<file path="src/rtl/fxp_seq_alu.sv">
// Handshaked multi-cycle sign-magnitude Q(W-1-FRAC).FRAC ALU: add/sub in one EXEC cycle, shift-add multiply over W-1 cycles.
// Define FXP_ROUND_EN for round-to-nearest on multiply; undefined truncates toward zero.
module fxp_seq_alu #(
  parameter int W    = 16,
  parameter int FRAC = 8
) (
  input  logic         clk,
  input  logic         rst_n,
  input  logic         in_valid,
  output logic         in_ready,
  input  logic [W-1:0] a,
  input  logic [W-1:0] b,
  input  logic [2:0]   alu_control,
  output logic         out_valid,
  input  logic         out_ready,
  output logic [W-1:0] res,
  output logic [3:0]   flags
);

  localparam int M  = W - 1;
  localparam int PW = 2 * M;
  localparam int CW = $clog2(W);

  localparam logic [2:0] OP_ADD = 3'b000;
  localparam logic [2:0] OP_SUB = 3'b001;
  localparam logic [2:0] OP_MUL = 3'b010;

  typedef enum logic [2:0] {S_IDLE, S_EXEC, S_MUL, S_NORM, S_DONE} state_t;

  state_t          r_state;
  state_t          w_next;
  logic [2:0]      r_op;
  logic            r_sa;
  logic            r_sb;
  logic [M-1:0]    r_ma;
  logic [M-1:0]    r_mb;
  logic [PW-1:0]   r_prod;
  logic [PW-1:0]   r_mcand;
  logic [CW-1:0]   r_cnt;
  logic [W-1:0]    r_res;
  logic [3:0]      r_flags;

  logic            w_sb_eff;
  logic [M:0]      w_sum;
  logic [PW:0]     w_scaled;
  logic            w_sign;
  logic [M-1:0]    w_mag;
  logic            w_sat;

  always_ff @(posedge clk or negedge rst_n) begin
    if (!rst_n) r_state <= S_IDLE;
    else        r_state <= w_next;
  end

  always_comb begin
    w_next    = r_state;
    in_ready  = 1'b0;
    out_valid = 1'b0;
    case (r_state)
      S_IDLE: begin
        in_ready = 1'b1;
        if (in_valid) w_next = (alu_control == OP_MUL) ? S_MUL : S_EXEC;
      end
      S_EXEC: w_next = S_DONE;
      S_MUL:  if (r_cnt == '0) w_next = S_NORM;
      S_NORM: w_next = S_DONE;
      S_DONE: begin
        out_valid = 1'b1;
        if (out_ready) w_next = S_IDLE;
      end
      default: w_next = S_IDLE;
    endcase
  end

  // Result path shared by EXEC (add/sub/NOP) and NORM (multiply scaling).
  always_comb begin
    w_sb_eff = r_sb ^ (r_op == OP_SUB);
    w_sum    = {1'b0, r_ma} + {1'b0, r_mb};
    w_scaled = {1'b0, r_prod} >> FRAC;
`ifdef FXP_ROUND_EN
    w_scaled = w_scaled + {{PW{1'b0}}, r_prod[FRAC-1]};
`endif
    w_sign = 1'b0;
    w_mag  = '0;
    w_sat  = 1'b0;
    if (r_state == S_NORM) begin
      w_sign = r_sa ^ r_sb;
      if (|w_scaled[PW:M]) begin
        w_mag = '1;
        w_sat = 1'b1;
      end else begin
        w_mag = w_scaled[M-1:0];
      end
    end else if (r_op == OP_ADD || r_op == OP_SUB) begin
      if (r_sa == w_sb_eff) begin
        w_sign = r_sa;
        if (w_sum[M]) begin
          w_mag = '1;
          w_sat = 1'b1;
        end else begin
          w_mag = w_sum[M-1:0];
        end
      end else if (r_ma >= r_mb) begin
        w_sign = r_sa;
        w_mag  = r_ma - r_mb;
      end else begin
        w_sign = w_sb_eff;
        w_mag  = r_mb - r_ma;
      end
    end
    if (w_mag == '0) w_sign = 1'b0;
  end

  always_ff @(posedge clk or negedge rst_n) begin
    if (!rst_n) begin
      r_op    <= '0;
      r_sa    <= 1'b0;
      r_sb    <= 1'b0;
      r_ma    <= '0;
      r_mb    <= '0;
      r_prod  <= '0;
      r_mcand <= '0;
      r_cnt   <= '0;
      r_res   <= '0;
      r_flags <= '0;
    end else begin
      case (r_state)
        S_IDLE: if (in_valid) begin
          // Negative zero is folded to +0 at capture.
          r_op    <= alu_control;
          r_sa    <= a[W-1] & (|a[M-1:0]);
          r_sb    <= b[W-1] & (|b[M-1:0]);
          r_ma    <= a[M-1:0];
          r_mb    <= b[M-1:0];
          r_prod  <= '0;
          r_mcand <= {{M{1'b0}}, a[M-1:0]};
          r_cnt   <= CW'(W - 2);
        end
        S_MUL: begin
          if (r_mb[0]) r_prod <= r_prod + r_mcand;
          r_mcand <= r_mcand << 1;
          r_mb    <= r_mb >> 1;
          r_cnt   <= r_cnt - CW'(1);
        end
        S_EXEC, S_NORM: begin
          r_res   <= {w_sign, w_mag};
          r_flags <= {w_sign, (w_mag == '0), w_sat, w_sat};
        end
        default: ;
      endcase
    end
  end

  assign res   = r_res;
  assign flags = r_flags;

endmodule

</file>
<file path="config.mk">
export PLATFORM = ihp-sg13g2
export DESIGN_NAME = fxp_seq_alu
export DESIGN_NICKNAME = d
export VERILOG_FILES = /design/src/rtl/fxp_seq_alu.sv
export SDC_FILE = /design/constraint.sdc
export NUM_CORES = 1
export LEC_CHECK = 0
export BUFFER_PORTS_ARGS = -buffer_cell sg13g2_buf_2
export CAP_MARGIN = 20
export CORE_ASPECT_RATIO = 0.5
export CORE_UTILIZATION = 40
export DETAILED_ROUTE_END_ITERATION = 6
export GPL_TIMING_DRIVEN = 0
export SYNTH_ARGS = -nofsm -noshare
export SYNTH_HDL_FRONTEND = slang
export SYNTH_SLANG_ARGS = --single-unit
</file>
<file path="constraint.sdc">
create_clock -name clk -period 2.04 [get_ports clk]
set_input_delay 0.306 -clock clk [delete_from_list [all_inputs] [get_ports clk]]
set_output_delay 0.306 -clock clk [all_outputs]
set_load 0.1 [all_outputs]
</file>
# Word level (Yosys, flattened, before mapping)
# Index checks and enable logic that the tools add are counted.
[totals]
ff_bits = 122
in_bits = 39
out_inout_bits = 22
word_cells = 78
[classes]
addsub = 5
n_lt_le_gt_ge = 1
eq_ne = 11
muxes = 32
bitwise = 4
reduce_logical = 14
[ops]
columns = ["op", "count"]
rows = [
  ["$pmux W30 S2", 2],
  ["$mux W15", 7],
  ["$mux W30", 3],
  ["$add A30 B30 Y30", 1],
  ["$pmux W15 S2", 1],
  ["$reduce_or A15 Y1", 2],
  ["$sub A15 B15 Y15", 2],
  ["$add A15 B15 Y16", 1],
  ["$ge A15 B15 Y1", 1],
  ["$logic_not A15 Y1", 1],
  ["$mux W1", 12],
  ["$pmux W3 S4", 1],
  ["$eq A3 B2 Y1 const B", 3],
  ["$mux W3", 3],
  ["$ne A2 B2 Y1 const B", 4],
  ["$pmux W4 S2", 1],
  ["$reduce_or A7 Y1", 1],
  ["$eq A3 B1 Y1 const B", 2],
  ["$logic_not A3 Y1", 2],
  ["$reduce_and A3 Y1", 2],
  ["$logic_not A4 Y1", 1],
  ["$mux W4", 1],
  ["$reduce_and A2 Y1", 2],
  ["$sub A4 B1 Y4 const B", 1],
  ["other kinds (8)", 10],
]

# Depth between registers and ports, before layout
# Gate-level depths: netlist (run 1).
[logic_depth]
depth_word = 8
mapped_depth = 18
mapped_depth_nobuf = 14

# Worst setup path after synthesis (run 1)
# OpenSTA, ideal clock, no wires.
[synth_path]
kind = "flip-flop to flip-flop"
startpoint = "reg r_ma[11]"
endpoint = "reg r_res[15], in the netlist res[15]"
setup_ns = 0.117
arrival_ns = 2.147
required_time_ns = 1.923
setup_slack_ns = -0.224
stages_incl_launch_ff = 19
n_path_buf = 4
synth_period_minus_slack_ns = 2.264
path_cell_list = "dfrbpq_1 > buf_4 > xor2_1 > or2_1 > buf_2 > or4_1 > a21oi_1 > o21ai_1 > a21o_1 > buf_2 > buf_8 > a221oi_1 > o21ai_1 > a22oi_1 > mux2_1 > a221oi_1 > and2_1 > nand4_1 > and2_1"
[synth_between]
elab_chain_len = 7
word_cells_on_any_way = 15
classes_between = "add/sub (3); order compare (1); mux (10); reduce/logical (1)"
[synth_lines]
columns = ["element", "line", "text"]
rows = [
  ["from (decl)", "35", "logic [M-1:0] r_ma;"],
  ["from (signal assigned)", "133", "r_ma <= a[M-1:0];"],
  ["$add A15 B15 Y16, or another cell as far along", "78", "w_sum = {1'b0, r_ma} + {1'b0, r_mb};"],
  ["$mux W15 (on tied branches)", "97, 103", ""],
  ["$mux W15", "95", "if (r_sa == w_sb_eff) begin"],
  ["$mux W15", "94", "end else if (r_op == OP_ADD || r_op == OP_SUB) begin"],
  ["$mux W15", "86", "if (r_state == S_NORM) begin"],
  ["$logic_not A15 Y1", "111", "if (w_mag == '0) w_sign = 1'b0;"],
  ["$mux W1 (*)", "111", ""],
  ["to (signal assigned)", "146", "r_res <= {w_sign, w_mag};"],
  ["to (decl)", "40", "logic [W-1:0] r_res;"],
]
# Every way passes the cells marked *; elsewhere a longest branch is shown, timed or not.
# A chain may end at the register's enable or synchronous reset.

# Final worst setup path (run 1)
[layout_path]
startpoint = "reg r_mb[10]"
endpoint = "reg r_res[15], in the netlist res[15]"
[layout_between]
elab_chain_len = 7
word_cells_on_any_way = 15
classes_between = "add/sub (3); order compare (1); mux (10); reduce/logical (1)"
[layout_lines]
columns = ["element", "line", "text"]
rows = [
  ["from (decl)", "36", "logic [M-1:0] r_mb;"],
  ["from (signal assigned)", "134", "r_mb <= b[M-1:0];"],
  ["from (signal assigned)", "142", "r_mb <= r_mb >> 1;"],
  ["$add A15 B15 Y16, or another cell as far along", "78", ""],
  ["$mux W15 (on tied branches)", "97, 103", ""],
  ["$mux W15", "95", ""],
  ["$mux W15", "94", ""],
  ["$mux W15", "86", ""],
  ["$logic_not A15 Y1", "111", ""],
  ["$mux W1 (*)", "111", ""],
]
# Marked as above.

==> results by group, run 1 <==
Logic synthesis
  • Xor/xnor cell area share of the yosys netlist: 0.0517
  • Leading area contributor after synthesis: dfrbpq_1
  • Synth top area cells: dfrbpq_1, o21ai_1, nand2_1, a21oi_1, mux2_1
  • Top_reg_cell synth: dfrbpq_1
  • Post-synthesis sequential area ratio: 0.355
  • Syn nets: 1,282
  • Post-Syn Area: 16,600 µm²
  • Synth unique cells: 33
  • Main combinational cell family by area after synthesis: simple AND/OR/NAND/NOR gates
  • Seq cells post-synth: 120
  • Simple-gate share of the synthesized area: 0.247
  • YS warnings: 1
  • Avg Inst Size Synth: 13.3 µm²
  • Mux cell area share after synthesis: 0.0449
  • Top-area cell type share of the netlist area: 0.355
  • Complex-gate fraction of the synthesized area: 0.213
  • Synth Instances: 1,243

Drt
  • Post-route ant nets: 0
  • Routed wire length: 47,700 µm
  • Iter 0 DRT Violations: 862
  • Number of detailed-route iterations in the first pass: 5
  • DRC violations left: 0
  • Vias: 10,600
  • WL per Instance: 29.5 µm
  • Vias/cell: 6.58

Timing
  • Setup-failing EPs final: 29
  • Final hold vios: 0
  • Period utilization: 1.32
  • Tightest Pin Transition: 383 ps
  • Worst Clk Skew: 11.8 ps
  • Slew Viols, Final: 0
  • Max-fanout violation count: 1
  • Unrepaired setup endpoints after global routing: true
  • Fmax: 373 MHz
  • Rel. slew slack: 0.847
  • Post-route setup slack: -643 ps
  • Hold WS: 224 ps
  • Final min period: 2680 ps

Setup path
  • CP endpoint: res[15]
  • Arrival time at the worst endpoint: 2850 ps
  • Reg2Reg Setup Slack: -640 ps
  • Critical R2R Launch: r_mb[10]
  • CP Launch Point: r_mb[10]
  • Required time of the critical path: 2210 ps
  • CP cell instances: buf_8 -> xor2_1 -> buf_1 -> or2_1 -> or4_1 -> a21oi_2 -> o21ai_1 -> a21oi_1 -> buf_2 -> buf_8 -> mux2_1 -> a221oi_1 -> nor3_1 -> o21ai_1 -> nand3b_1 -> nor4_2 -> nand4_1 -> and2_1
  • WS Path Type: flip-flop to flip-flop
  • FF-to-FF End: res[15]
  • Startpoint Class: flip-flop
  • Worst Reg2Reg Path Length in Cells: 18
  • CP max-delay cell: or4_1
  • Crit path max fanout: 6
  • Setup crit end kind: flip-flop
  • Worst path max stage delay: 230 ps

Cells and area
  • Finished Layout Cells: 1,616
  • Fill cell count: 2,235
  • Fin util: 0.548
  • Commonest cells after routing, fill and taps aside: buf_1, o21ai_1, nand2_1
  • Diodes inserted: 0
  • Nets@finish: 1,649
  • Area Overhead vs Synth: 32.9%
  • Most common cell after layout, fill and taps aside: buf_1
  • Share of layout cells above drive strength 1: 0.171
  • Register area: 5930 µm²
  • Footprint of the multi-input gates: 9540 µm²

Global routing
  • Vias in the first global route: 10,100
  • Global route overflow: 0
  • Largest net degree at the start of global routing: 17
  • Initial antenna violation count: 0
  • First-pass GRT wire length: 71,900 µm
  • All-Layer GR Usage: 0.108

Pwr
  • Peak VDD IR: 18.7 mV
  • Total chip power: 18.5 mW
  • Leak: 1300 nW
  • Pwr dens: 843 nW/µm²

Die
  • Core Rows: 37
  • Core ar.: 40,100 µm²
  • Initial core utilization: 0.412
  • Die W: 323 µm
  • Die area: 57,700 µm²
  • # IOs: 61
  • Die height: 179 µm
  • Tap cell count: 0

Clock tree
  • Worst-path clk slew: 20 ps
  • Max Root-Sink Buffers: 3
  • Worst-skew pair later-pin latency: 290 ps
  • Max H-tree Level: 5
  • CTS Hold Buffers Added: 0
  • Root buf cell: buf_16
  • CTS tree: done
  • CTS buffer count: 49
  • Clock sink total: 120

Placement
  • Buffers on Ports: 60
  • Placed cell count: 1,377
  • DP Worst Slack: -970 ps
  • GP Congestion: 0.451
  • Dpl hpwl: 33,100 µm

Flow run
  • Max-cap viol count: 0

Worst hold path
  • Hold Crit Class: input port to flip-flop

Run status
  • Failing checks: max-fanout violations, negative setup slack
  • Outcome: complete, but fails checks
==> metal layers <==
| layer | track usage | vias to the layer above | wire length (µm) |
|---|---|---|---|
| Metal1 | - | 5074 | - |
| Metal2 | 0.270 | 4915 | 23300 |
| Metal3 | 0.164 | 643 | 19900 |
| Metal4 | 0.00993 | 2 | 4420 |
| Metal5 | 0 | - | 11 |
==> registers in the layout (all words and copies together), names as in the netlist <==
name / cells
flags: 2
r_cnt: 4
r_op: 3
r_prod: 30
r_state: 3
r_sb: 1
r_sa: 1
res: 16
r_mcand: 30
r_mb: 15
r_ma: 15
==> repair_timing <==
action / CTS / global route
resized for setup: 117 / 61
setup buffers: 195 / 88
pin swaps: 89 / 82
cloned: 0 / 0
endpoints found under the setup margin: 28 / 43
==> Yosys cell counts, types with 21 or more instances <==
library cell / instances
and2_1: 48
dfrbpq_1: 120
xor2_1: 23
o21ai_1: 162
a22oi_1: 36
buf_1: 77
nand3_1: 21
nor2_1: 101
buf_2: 35
nand2_1: 141
a221oi_1: 21
xnor2_1: 36
a21oi_1: 95
or2_1: 23
inv_1: 69
nor3_1: 34
nand2b_1: 24
a21o_1: 36
mux2_1: 41
nor2b_1: 22
==> cells by family (layout without fill, tap and decap cells) <==
family / count (synthesis) / count (layout)
buffers and inverters: 193 / 566
xor gates and xnor gates: 59 / 59
AOI/OAI and AO/OA: 353 / 353
and+or+nand+nor: 477 / 477
muxes: 41 / 41
DFF: 120 / 120
==> metrics by stage <==
step | instance area [µm²] | TNS [ps]
global placement | 17100 | -8660
finish | 22000 | -9060
detailed placement | 17600 | -13120
CTS | 21600 | -5380
global route | 22000 | -13700
floorplan | 16600 | -599
==> critical path: cells and delay by family (launching register included) <==
| kind | cells | cell delay, ps |
|---|---|---|
| AND/OR/NAND/NOR | 7 | 1090 |
| AO/OA/AOI/OAI | 5 | 610 |
| buffers and inverters | 4 | 360 |
| flip-flops | 1 | 180 |
| multiplexers | 1 | 180 |
| XOR/XNOR | 1 | 130 |
==> final cells by class <==
type | instances | share of cell area
plain buffers | 86 | 0.0365
multi-input cells | 930 | 0.434
repair buffers | 353 | 0.140
clock buffers | 49 | 0.101
inverters | 70 | 0.0176
clock inverters | 8 | 0.00198
flip-flops and latches | 120 | 0.269
==> how the worst min path moves through the flow <==
stage,cells past startpoint,endpoint,slack [ps],start
final,2,r_op[0],220,alu_control[0]
after global routing,2,r_op[1],200,alu_control[1]
after CTS,2,r_op[1],190,alu_control[1]
after detailed placement,2,res[4],280,res[4]
after global placement,2,res[4],280,res[4]
after floorplan,1,r_prod[26],280,r_prod[26]
==> power by group <==
group | switching, mW | internal (mW)
sequential | 0.406 | 4.19
combinational | 5.38 | 3.91
clock | 1.17 | 3.48
Note: power is estimated with default switching activity, not from simulation.
==> run 2: changes to the inputs <==
- CORE_ASPECT_RATIO: 0.5 -> default
==> run 2 against run 1 <==
Compared with the run above:
- the run still ends with max-fanout violations, negative setup slack unresolved
- die area fell by 1.5%
- total power fell by 8.5%
- non-clock buffer count fell by 48
- design area fell by 5.0%
- register-to-register slack improved by 180 ps
- clock power fell by 29%
- maximum frequency rose by 7.3%
- hold slack got worse by 130 ps
- clock-buffer cell count did not move
- final cell count fell by 3.0%
- critical path type unchanged
- largest power group unchanged
==> results by group, run 2 (synthesized netlist as in run 1, its figures left out) <==
Run status
  • Outcome: complete, but fails checks
  • Failing checks: max-fanout violations, negative setup slack

Timing
  • Final min period: 2500 ps (-182 ps)
  • Max-fanout violation count: 1 (unchanged)
  • Setup-failing EPs final: 27 (-6.9%)
  • Tightest Pin Transition: 404 ps (+21.5 ps)
  • Worst Clk Skew: 18.9 ps (+7.12 ps)
  • Slew Viols, Final: 0 (unchanged)
  • Fmax: 400 MHz (+7.3%)
  • Hold WS: 91.5 ps (-133 ps)
  • Unrepaired setup endpoints after global routing: true
  • Post-route setup slack: -461 ps (+182 ps)
  • Rel. slew slack: 0.839 (-0.00857)
  • Period utilization: 1.23 (-0.0891)
  • Final hold vios: 0 (unchanged)

Global routing
  • All-Layer GR Usage: 0.100 (-0.00742)
  • Initial antenna violation count: 0 (unchanged)
  • Largest net degree at the start of global routing: 17 (unchanged)
  • First-pass GRT wire length: 66,500 µm (-7.5%)
  • Global route overflow: 0 (unchanged)
  • Vias in the first global route: 9,672 (-4.6%)

Clock tree
  • Worst-skew pair later-pin latency: 380 ps (+90 ps)
  • Worst-path clk slew: 20 ps (about the same)
  • CTS buffer count: 49 (unchanged)
  • Max H-tree Level: 5 (unchanged)
  • CTS Hold Buffers Added: 0 (unchanged)
  • CTS tree: done
  • Max Root-Sink Buffers: 3 (unchanged)
  • Clock sink total: 120 (unchanged)
  • Root buf cell: buf_8

Setup path
  • Critical path depth: 18 (unchanged)
  • Startpoint Class: flip-flop
  • Most frequent CP cell: a221oi_1
  • Worst Reg2Reg Path Length in Cells: 18 (unchanged)
  • Crit path max fanout: 5 (-1)
  • CP cell instances: buf_8 -> a21o_1 -> a221oi_1 -> buf_2 -> o21ai_1 -> a21oi_2 -> a221oi_1 -> buf_1 -> nor2_2 -> a221oi_1 -> o21ai_1 -> buf_1 -> o21ai_1 -> mux2_1 -> a221oi_1 -> and2_1 -> nand4_1 -> and2_1
  • Required time of the critical path: 2290 ps (+80 ps)
  • Buf/Inv on CP: 4 (unchanged)
  • Worst path max stage delay: 220 ps (about the same)
  • WS Path Type: flip-flop to flip-flop
  • Setup crit end kind: flip-flop
  • CP max-delay cell: o21ai_1
  • Crit-path leading delay family: compound AO/OA/AOI/OAI gates
  • Arrival time at the worst endpoint: 2750 ps (-100 ps)

Worst hold path
  • Hold Crit Class: input port to flip-flop
  • Hold Crit Depth: 3 (+1)

Flow run
  • Max-cap viol count: 0 (unchanged)

Cells and area
  • Share of layout cells above drive strength 1: 0.180 (+0.00907)
  • Fill cell count: 2,400 (+7.4%)
  • Most common cell after layout, fill and taps aside: buf_1
  • Diodes inserted: 0 (unchanged)
  • Area Overhead vs Synth: 26.3%
  • Nets@finish: 1,601 (-2.9%)
  • Commonest cells after routing, fill and taps aside: buf_1, o21ai_1, nand2_1

Die
  • # IOs: 61 (unchanged)
  • Initial core utilization: 0.407 (-0.00539)
  • Tap cell count: 0 (unchanged)
  • Die W: 238 µm (-26%)
  • Die area: 56,800 µm² (-1.5%)
  • Core Rows: 53 (+43%)
  • Die height: 238 µm (+33%)
  • Core ar.: 40,700 µm² (+1.3%)

Drt
  • Metal2 Wirelength: 21,500 µm (-8.0%)
  • WL per Instance: 28.1 µm (-4.9%)
  • Post-route ant nets: 0 (unchanged)
  • Number of detailed-route iterations in the first pass: 5 (unchanged)
  • Vias/cell: 6.45 (-2.0%)
  • DRC violations left: 0 (unchanged)
  • Routed wire length: 44,000 µm (-7.7%)
  • Metal4 wire length: 3580 µm (-19%)
  • Vias: 10,100 (-4.9%)
  • Iter 0 DRT Violations: 807 (-6.4%)
  • Metal3 WL: 18,900 µm (-5.1%)

Placement
  • Buffers on Ports: 60 (unchanged)
  • GP Congestion: 0.498 (+10%)
  • DP Worst Slack: -938 ps (+32.0 ps)
  • Dpl hpwl: 32,900 µm (-0.77%)

Pwr
  • Leak: 1370 nW (+5.1%)
  • Peak VDD IR: 20.0 mV (+6.9%)
  • Pwr dens: 811 nW/µm² (-3.7%)
==> run 2: changes by cell type in the layout (fill, tap and decap cells not counted), sizes merged <==
cell and delta:
buf -48
==> run 2: path summary, 6_finish.rpt <==
| path | endpoint | start | slack (ps) |
|---|---|---|---|
| max | res[15] | r_ma[0] | -460 |
| min | r_sb | b[15] | 90 |
| max reg2reg | res[15] | r_ma[0] | -460 |
| min reg2reg | res[13] | res[13] | 290 |
| max in group asynchronous | r_mcand[29] | rst_n | 910 |
| min in group asynchronous | r_mb[3] | rst_n | 490 |
==> run 2: where the power goes <==
group	total, mW	internal, mW	switching [mW]
sequential	4.62	4.19	0.425
clock	3.28	2.33	0.943
combinational	9.06	3.79	5.27
total	17.0	10.3	6.64
==> run 2: repair_timing <==
item | 4_1_cts | 5_1_grt
setup endpoints to repair | 28 | 43
resized for setup | 110 | 73
gates cloned | 0 | 0
pin swaps | 94 | 99
setup buffers | 141 | 64
==> run 2: tightest hold or removal path: cells and delay by family <==
| kind | cells | cell delay, ps |
|---|---|---|
| buf+inv | 1 | 60 |
| compound gates | 1 | 40 |
| simple gates | 1 | 30 |
==> run 2: final cells by class <==
type	count	area, µm²	share of cell area
clock inverters	8	43.5	0.00208
flip-flops and latches	120	5930	0.284
plain buffers	90	860	0.0411
inverters	70	386	0.0185
clock buffers	49	1500	0.0720
repair buffers	301	2590	0.124
multi-input cells	930	9590	0.459
==> run 2: metal layers <==
| metal | vias to the layer above | part of all wire | global-route usage |
|---|---|---|---|
| Metal1 | 4978 | - | - |
| Metal2 | 4642 | 0.49 | 0.248 |
| Metal3 | 485 | 0.43 | 0.155 |
| Metal4 | 11 | 0.081 | 0.00919 |
| Metal5 | - | 0.0014 | 0 |
==> run 2: stage by stage <==
step                      TNS, ps  utilization  total power, mW  instances  area [µm²]
after global placement     -11540        0.421             11.6       1303       17100
after global routing       -10790        0.514             17.9       1568       20900
final                       -5440        0.514             17.0       1568       20900
after detailed placement   -13570        0.434             12.0       1377       17600
after floorplan              -599            -             9.86       1243       16600
after CTS                   -4910        0.504             16.5       1539       20500
==> run 3: changes to the inputs <==
- CORE_ASPECT_RATIO: default -> 1.25
==> run 3 against run 2 <==
Compared with the run above:
- the flow still finishes with violations (max-fanout violations, negative setup slack)
- total power increased by 3.2%
- critical path depth decreased by 2
- clock skew decreased by 5.5 ps
- first-iteration DRC count increased by 15%
- combinational power increased by 5.2%
- sequential power increased by 0.9%
- wire length increased by 3.2%
- setup slack got worse by 13 ps
- final cell count increased by 0.57%
- sequential share of layout area decreased by 0.21 points
- register-to-register slack about the same
- critical path type unchanged
==> results by group, run 3 (synthesized netlist as in run 1, its figures left out) <==
Cells and area
  • Most common cell after layout, fill and taps aside: buf_1
  • Share of layout cells above drive strength 1: 0.179 (-0.00103)
  • Commonest cells after routing, fill and taps aside: buf_1, o21ai_1, nand2_1
  • Fin util: 0.521 (+0.00763)
  • Diodes inserted: 0 (unchanged)
  • Nets@finish: 1,610 (+0.56%)
  • Area Overhead vs Synth: 27.5%
  • Finished Layout Cells: 1,577 (+0.57%)
  • Post-route cell area: 21,100 µm² (+0.95%)

Setup path
  • Setup crit end kind: flip-flop
  • Worst Reg2Reg Path Length in Cells: 16 (-2)
  • Arrival time at the worst endpoint: 2780 ps (+30 ps)
  • Crit path max fanout: 8 (+3)
  • Critical R2R Launch: r_ma[7]
  • CP Launch Point: r_ma[7]
  • FF-to-FF End: res[15]
  • Required time of the critical path: 2300 ps (about the same)
  • Reg2Reg Setup Slack: -470 ps (about the same)
  • WS Path Type: flip-flop to flip-flop
  • Startpoint Class: flip-flop
  • CP endpoint: res[15]

Die
  • Die W: 217 µm (-9.0%)
  • Die area: 56,900 µm² (+0.16%)
  • Die height: 262 µm (+10%)
  • Core ar.: 40,500 µm² (-0.52%)
  • Tap cell count: 0 (unchanged)
  • Initial core utilization: 0.409 (+0.00213)
  • # IOs: 61 (unchanged)
  • Core Rows: 59 (+11%)

Global routing
  • Global route overflow: 0 (unchanged)
  • Largest net degree at the start of global routing: 17 (unchanged)
  • First-pass GRT wire length: 67,000 µm (+0.74%)
  • Initial antenna violation count: 0 (unchanged)
  • Vias in the first global route: 9,385 (-3.0%)
  • All-Layer GR Usage: 0.103 (+0.00275)

Clock tree
  • CTS tree: done
  • CTS buffer count: 49 (unchanged)
  • Root buf cell: buf_8
  • CTS Hold Buffers Added: 0 (unchanged)
  • Max Root-Sink Buffers: 3 (unchanged)
  • Worst-skew pair later-pin latency: 380 ps (about the same)
  • Clock sink total: 120 (unchanged)
  • Max H-tree Level: 5 (unchanged)
  • Worst-path clk slew: 30 ps (about the same)

Timing
  • Final min period: 2510 ps (+13.3 ps)
  • Tightest Pin Transition: 346 ps (-57.7 ps)
  • Unrepaired setup endpoints after global routing: true
  • Rel. slew slack: 0.862 (+0.0230)
  • Hold WS: 100 ps (+8.76 ps)
  • Setup TNS: -5580 ps (-146 ps)
  • Final hold vios: 0 (unchanged)
  • Max-fanout violation count: 1 (unchanged)
  • Post-route setup slack: -474 ps (-13.3 ps)
  • Setup-failing EPs final: 27 (unchanged)
  • Worst Clk Skew: 13.4 ps (-5.51 ps)
  • Slew Viols, Final: 0 (unchanged)
  • Period utilization: 1.23 (+0.00650)
  • Fmax: 398 MHz (-0.53%)

Worst hold path
  • Hold Crit Class: input port to flip-flop

Placement
  • Placed cell count: 1,377 (unchanged)
  • DP Worst Slack: -1030 ps (-90.7 ps)
  • Dpl hpwl: 33,700 µm (+2.4%)
  • DP Area: 17,600 µm² (unchanged)
  • GP Congestion: 0.485 (-2.6%)
  • Buffers on Ports: 60 (unchanged)

Drt
  • Routed wire length: 45,400 µm (+3.2%)
  • Vias/cell: 6.60 (+2.3%)
  • Number of detailed-route iterations in the first pass: 5 (unchanged)
  • Iter 0 DRT Violations: 930 (+15%)
  • WL per Instance: 28.8 µm (+2.6%)
  • Vias: 10,400 (+2.9%)
  • DRC violations left: 0 (unchanged)
  • Post-route ant nets: 0 (unchanged)

Run status
  • Failing checks: max-fanout violations, negative setup slack
  • Outcome: complete, but fails checks

Pwr
  • Total chip power: 17.5 mW (+3.2%)
  • Peak VDD IR: 19.1 mV (-4.8%)
  • Pwr dens: 829 nW/µm² (+2.2%)
  • Leak: 1350 nW (-1.1%)

Flow run
  • Max-cap viol count: 0 (unchanged)
[run 3: cell count changes in the layout (fill, tap and decap cells not counted), sizes merged]
cell | previous run | this run
buf | 440 | 449
[run 3: layout make-up]
class | count | area [µm²]
clock inverters | 8 | 43.5
flip-flops and latches | 120 | 5940
fillers | 2349 | 19400
clock buffers | 49 | 1500
multi-input cells | 930 | 9560
plain buffers | 77 | 689
repair buffers | 323 | 2980
inverters | 70 | 388
[run 3: per-layer routing]
metal / wire length [µm] / GRT usage
Metal2: 24200 / 0.288
Metal3: 16800 / 0.134
Metal4: 4470 / 0.00984
Metal5: 1 / 0
[run 3: worst min path at each step]
stage	from	to	cells after the start
global placement	res[4]	res[4]	2
detailed placement	res[12]	res[12]	2
global route	b[15]	r_sb	3
finish	b[15]	r_sb	3
floorplan	r_prod[26]	r_prod[26]	1
CTS	b[15]	r_sb	3
[run 3: critical path, stage by stage (launching register included)]
cell      delay [ps]
dfrbpq_2         230
nor2b_2          130
o21ai_1           90
a21oi_1           80
o21ai_1          180
and4_1           230
a21o_1           160
buf_2            120
buf_8             80
a21oi_2           70
a221oi_1         210
a22oi_1          140
mux2_1           150
a221oi_1         160
and2_1           140
nand4_1          140
and2_1           120
[run 3: repair_timing]
item,CTS,global route
pin swaps,84,106
gates resized for setup,117,72
endpoints found under the setup margin,29,32
setup buffers,142,78
[run 3: power breakdown]
group,switching [mW],internal [mW]
Sequential,0.462,4.20
Clock,0.974,2.33
Combinational,5.33,4.20
Total,6.77,10.7
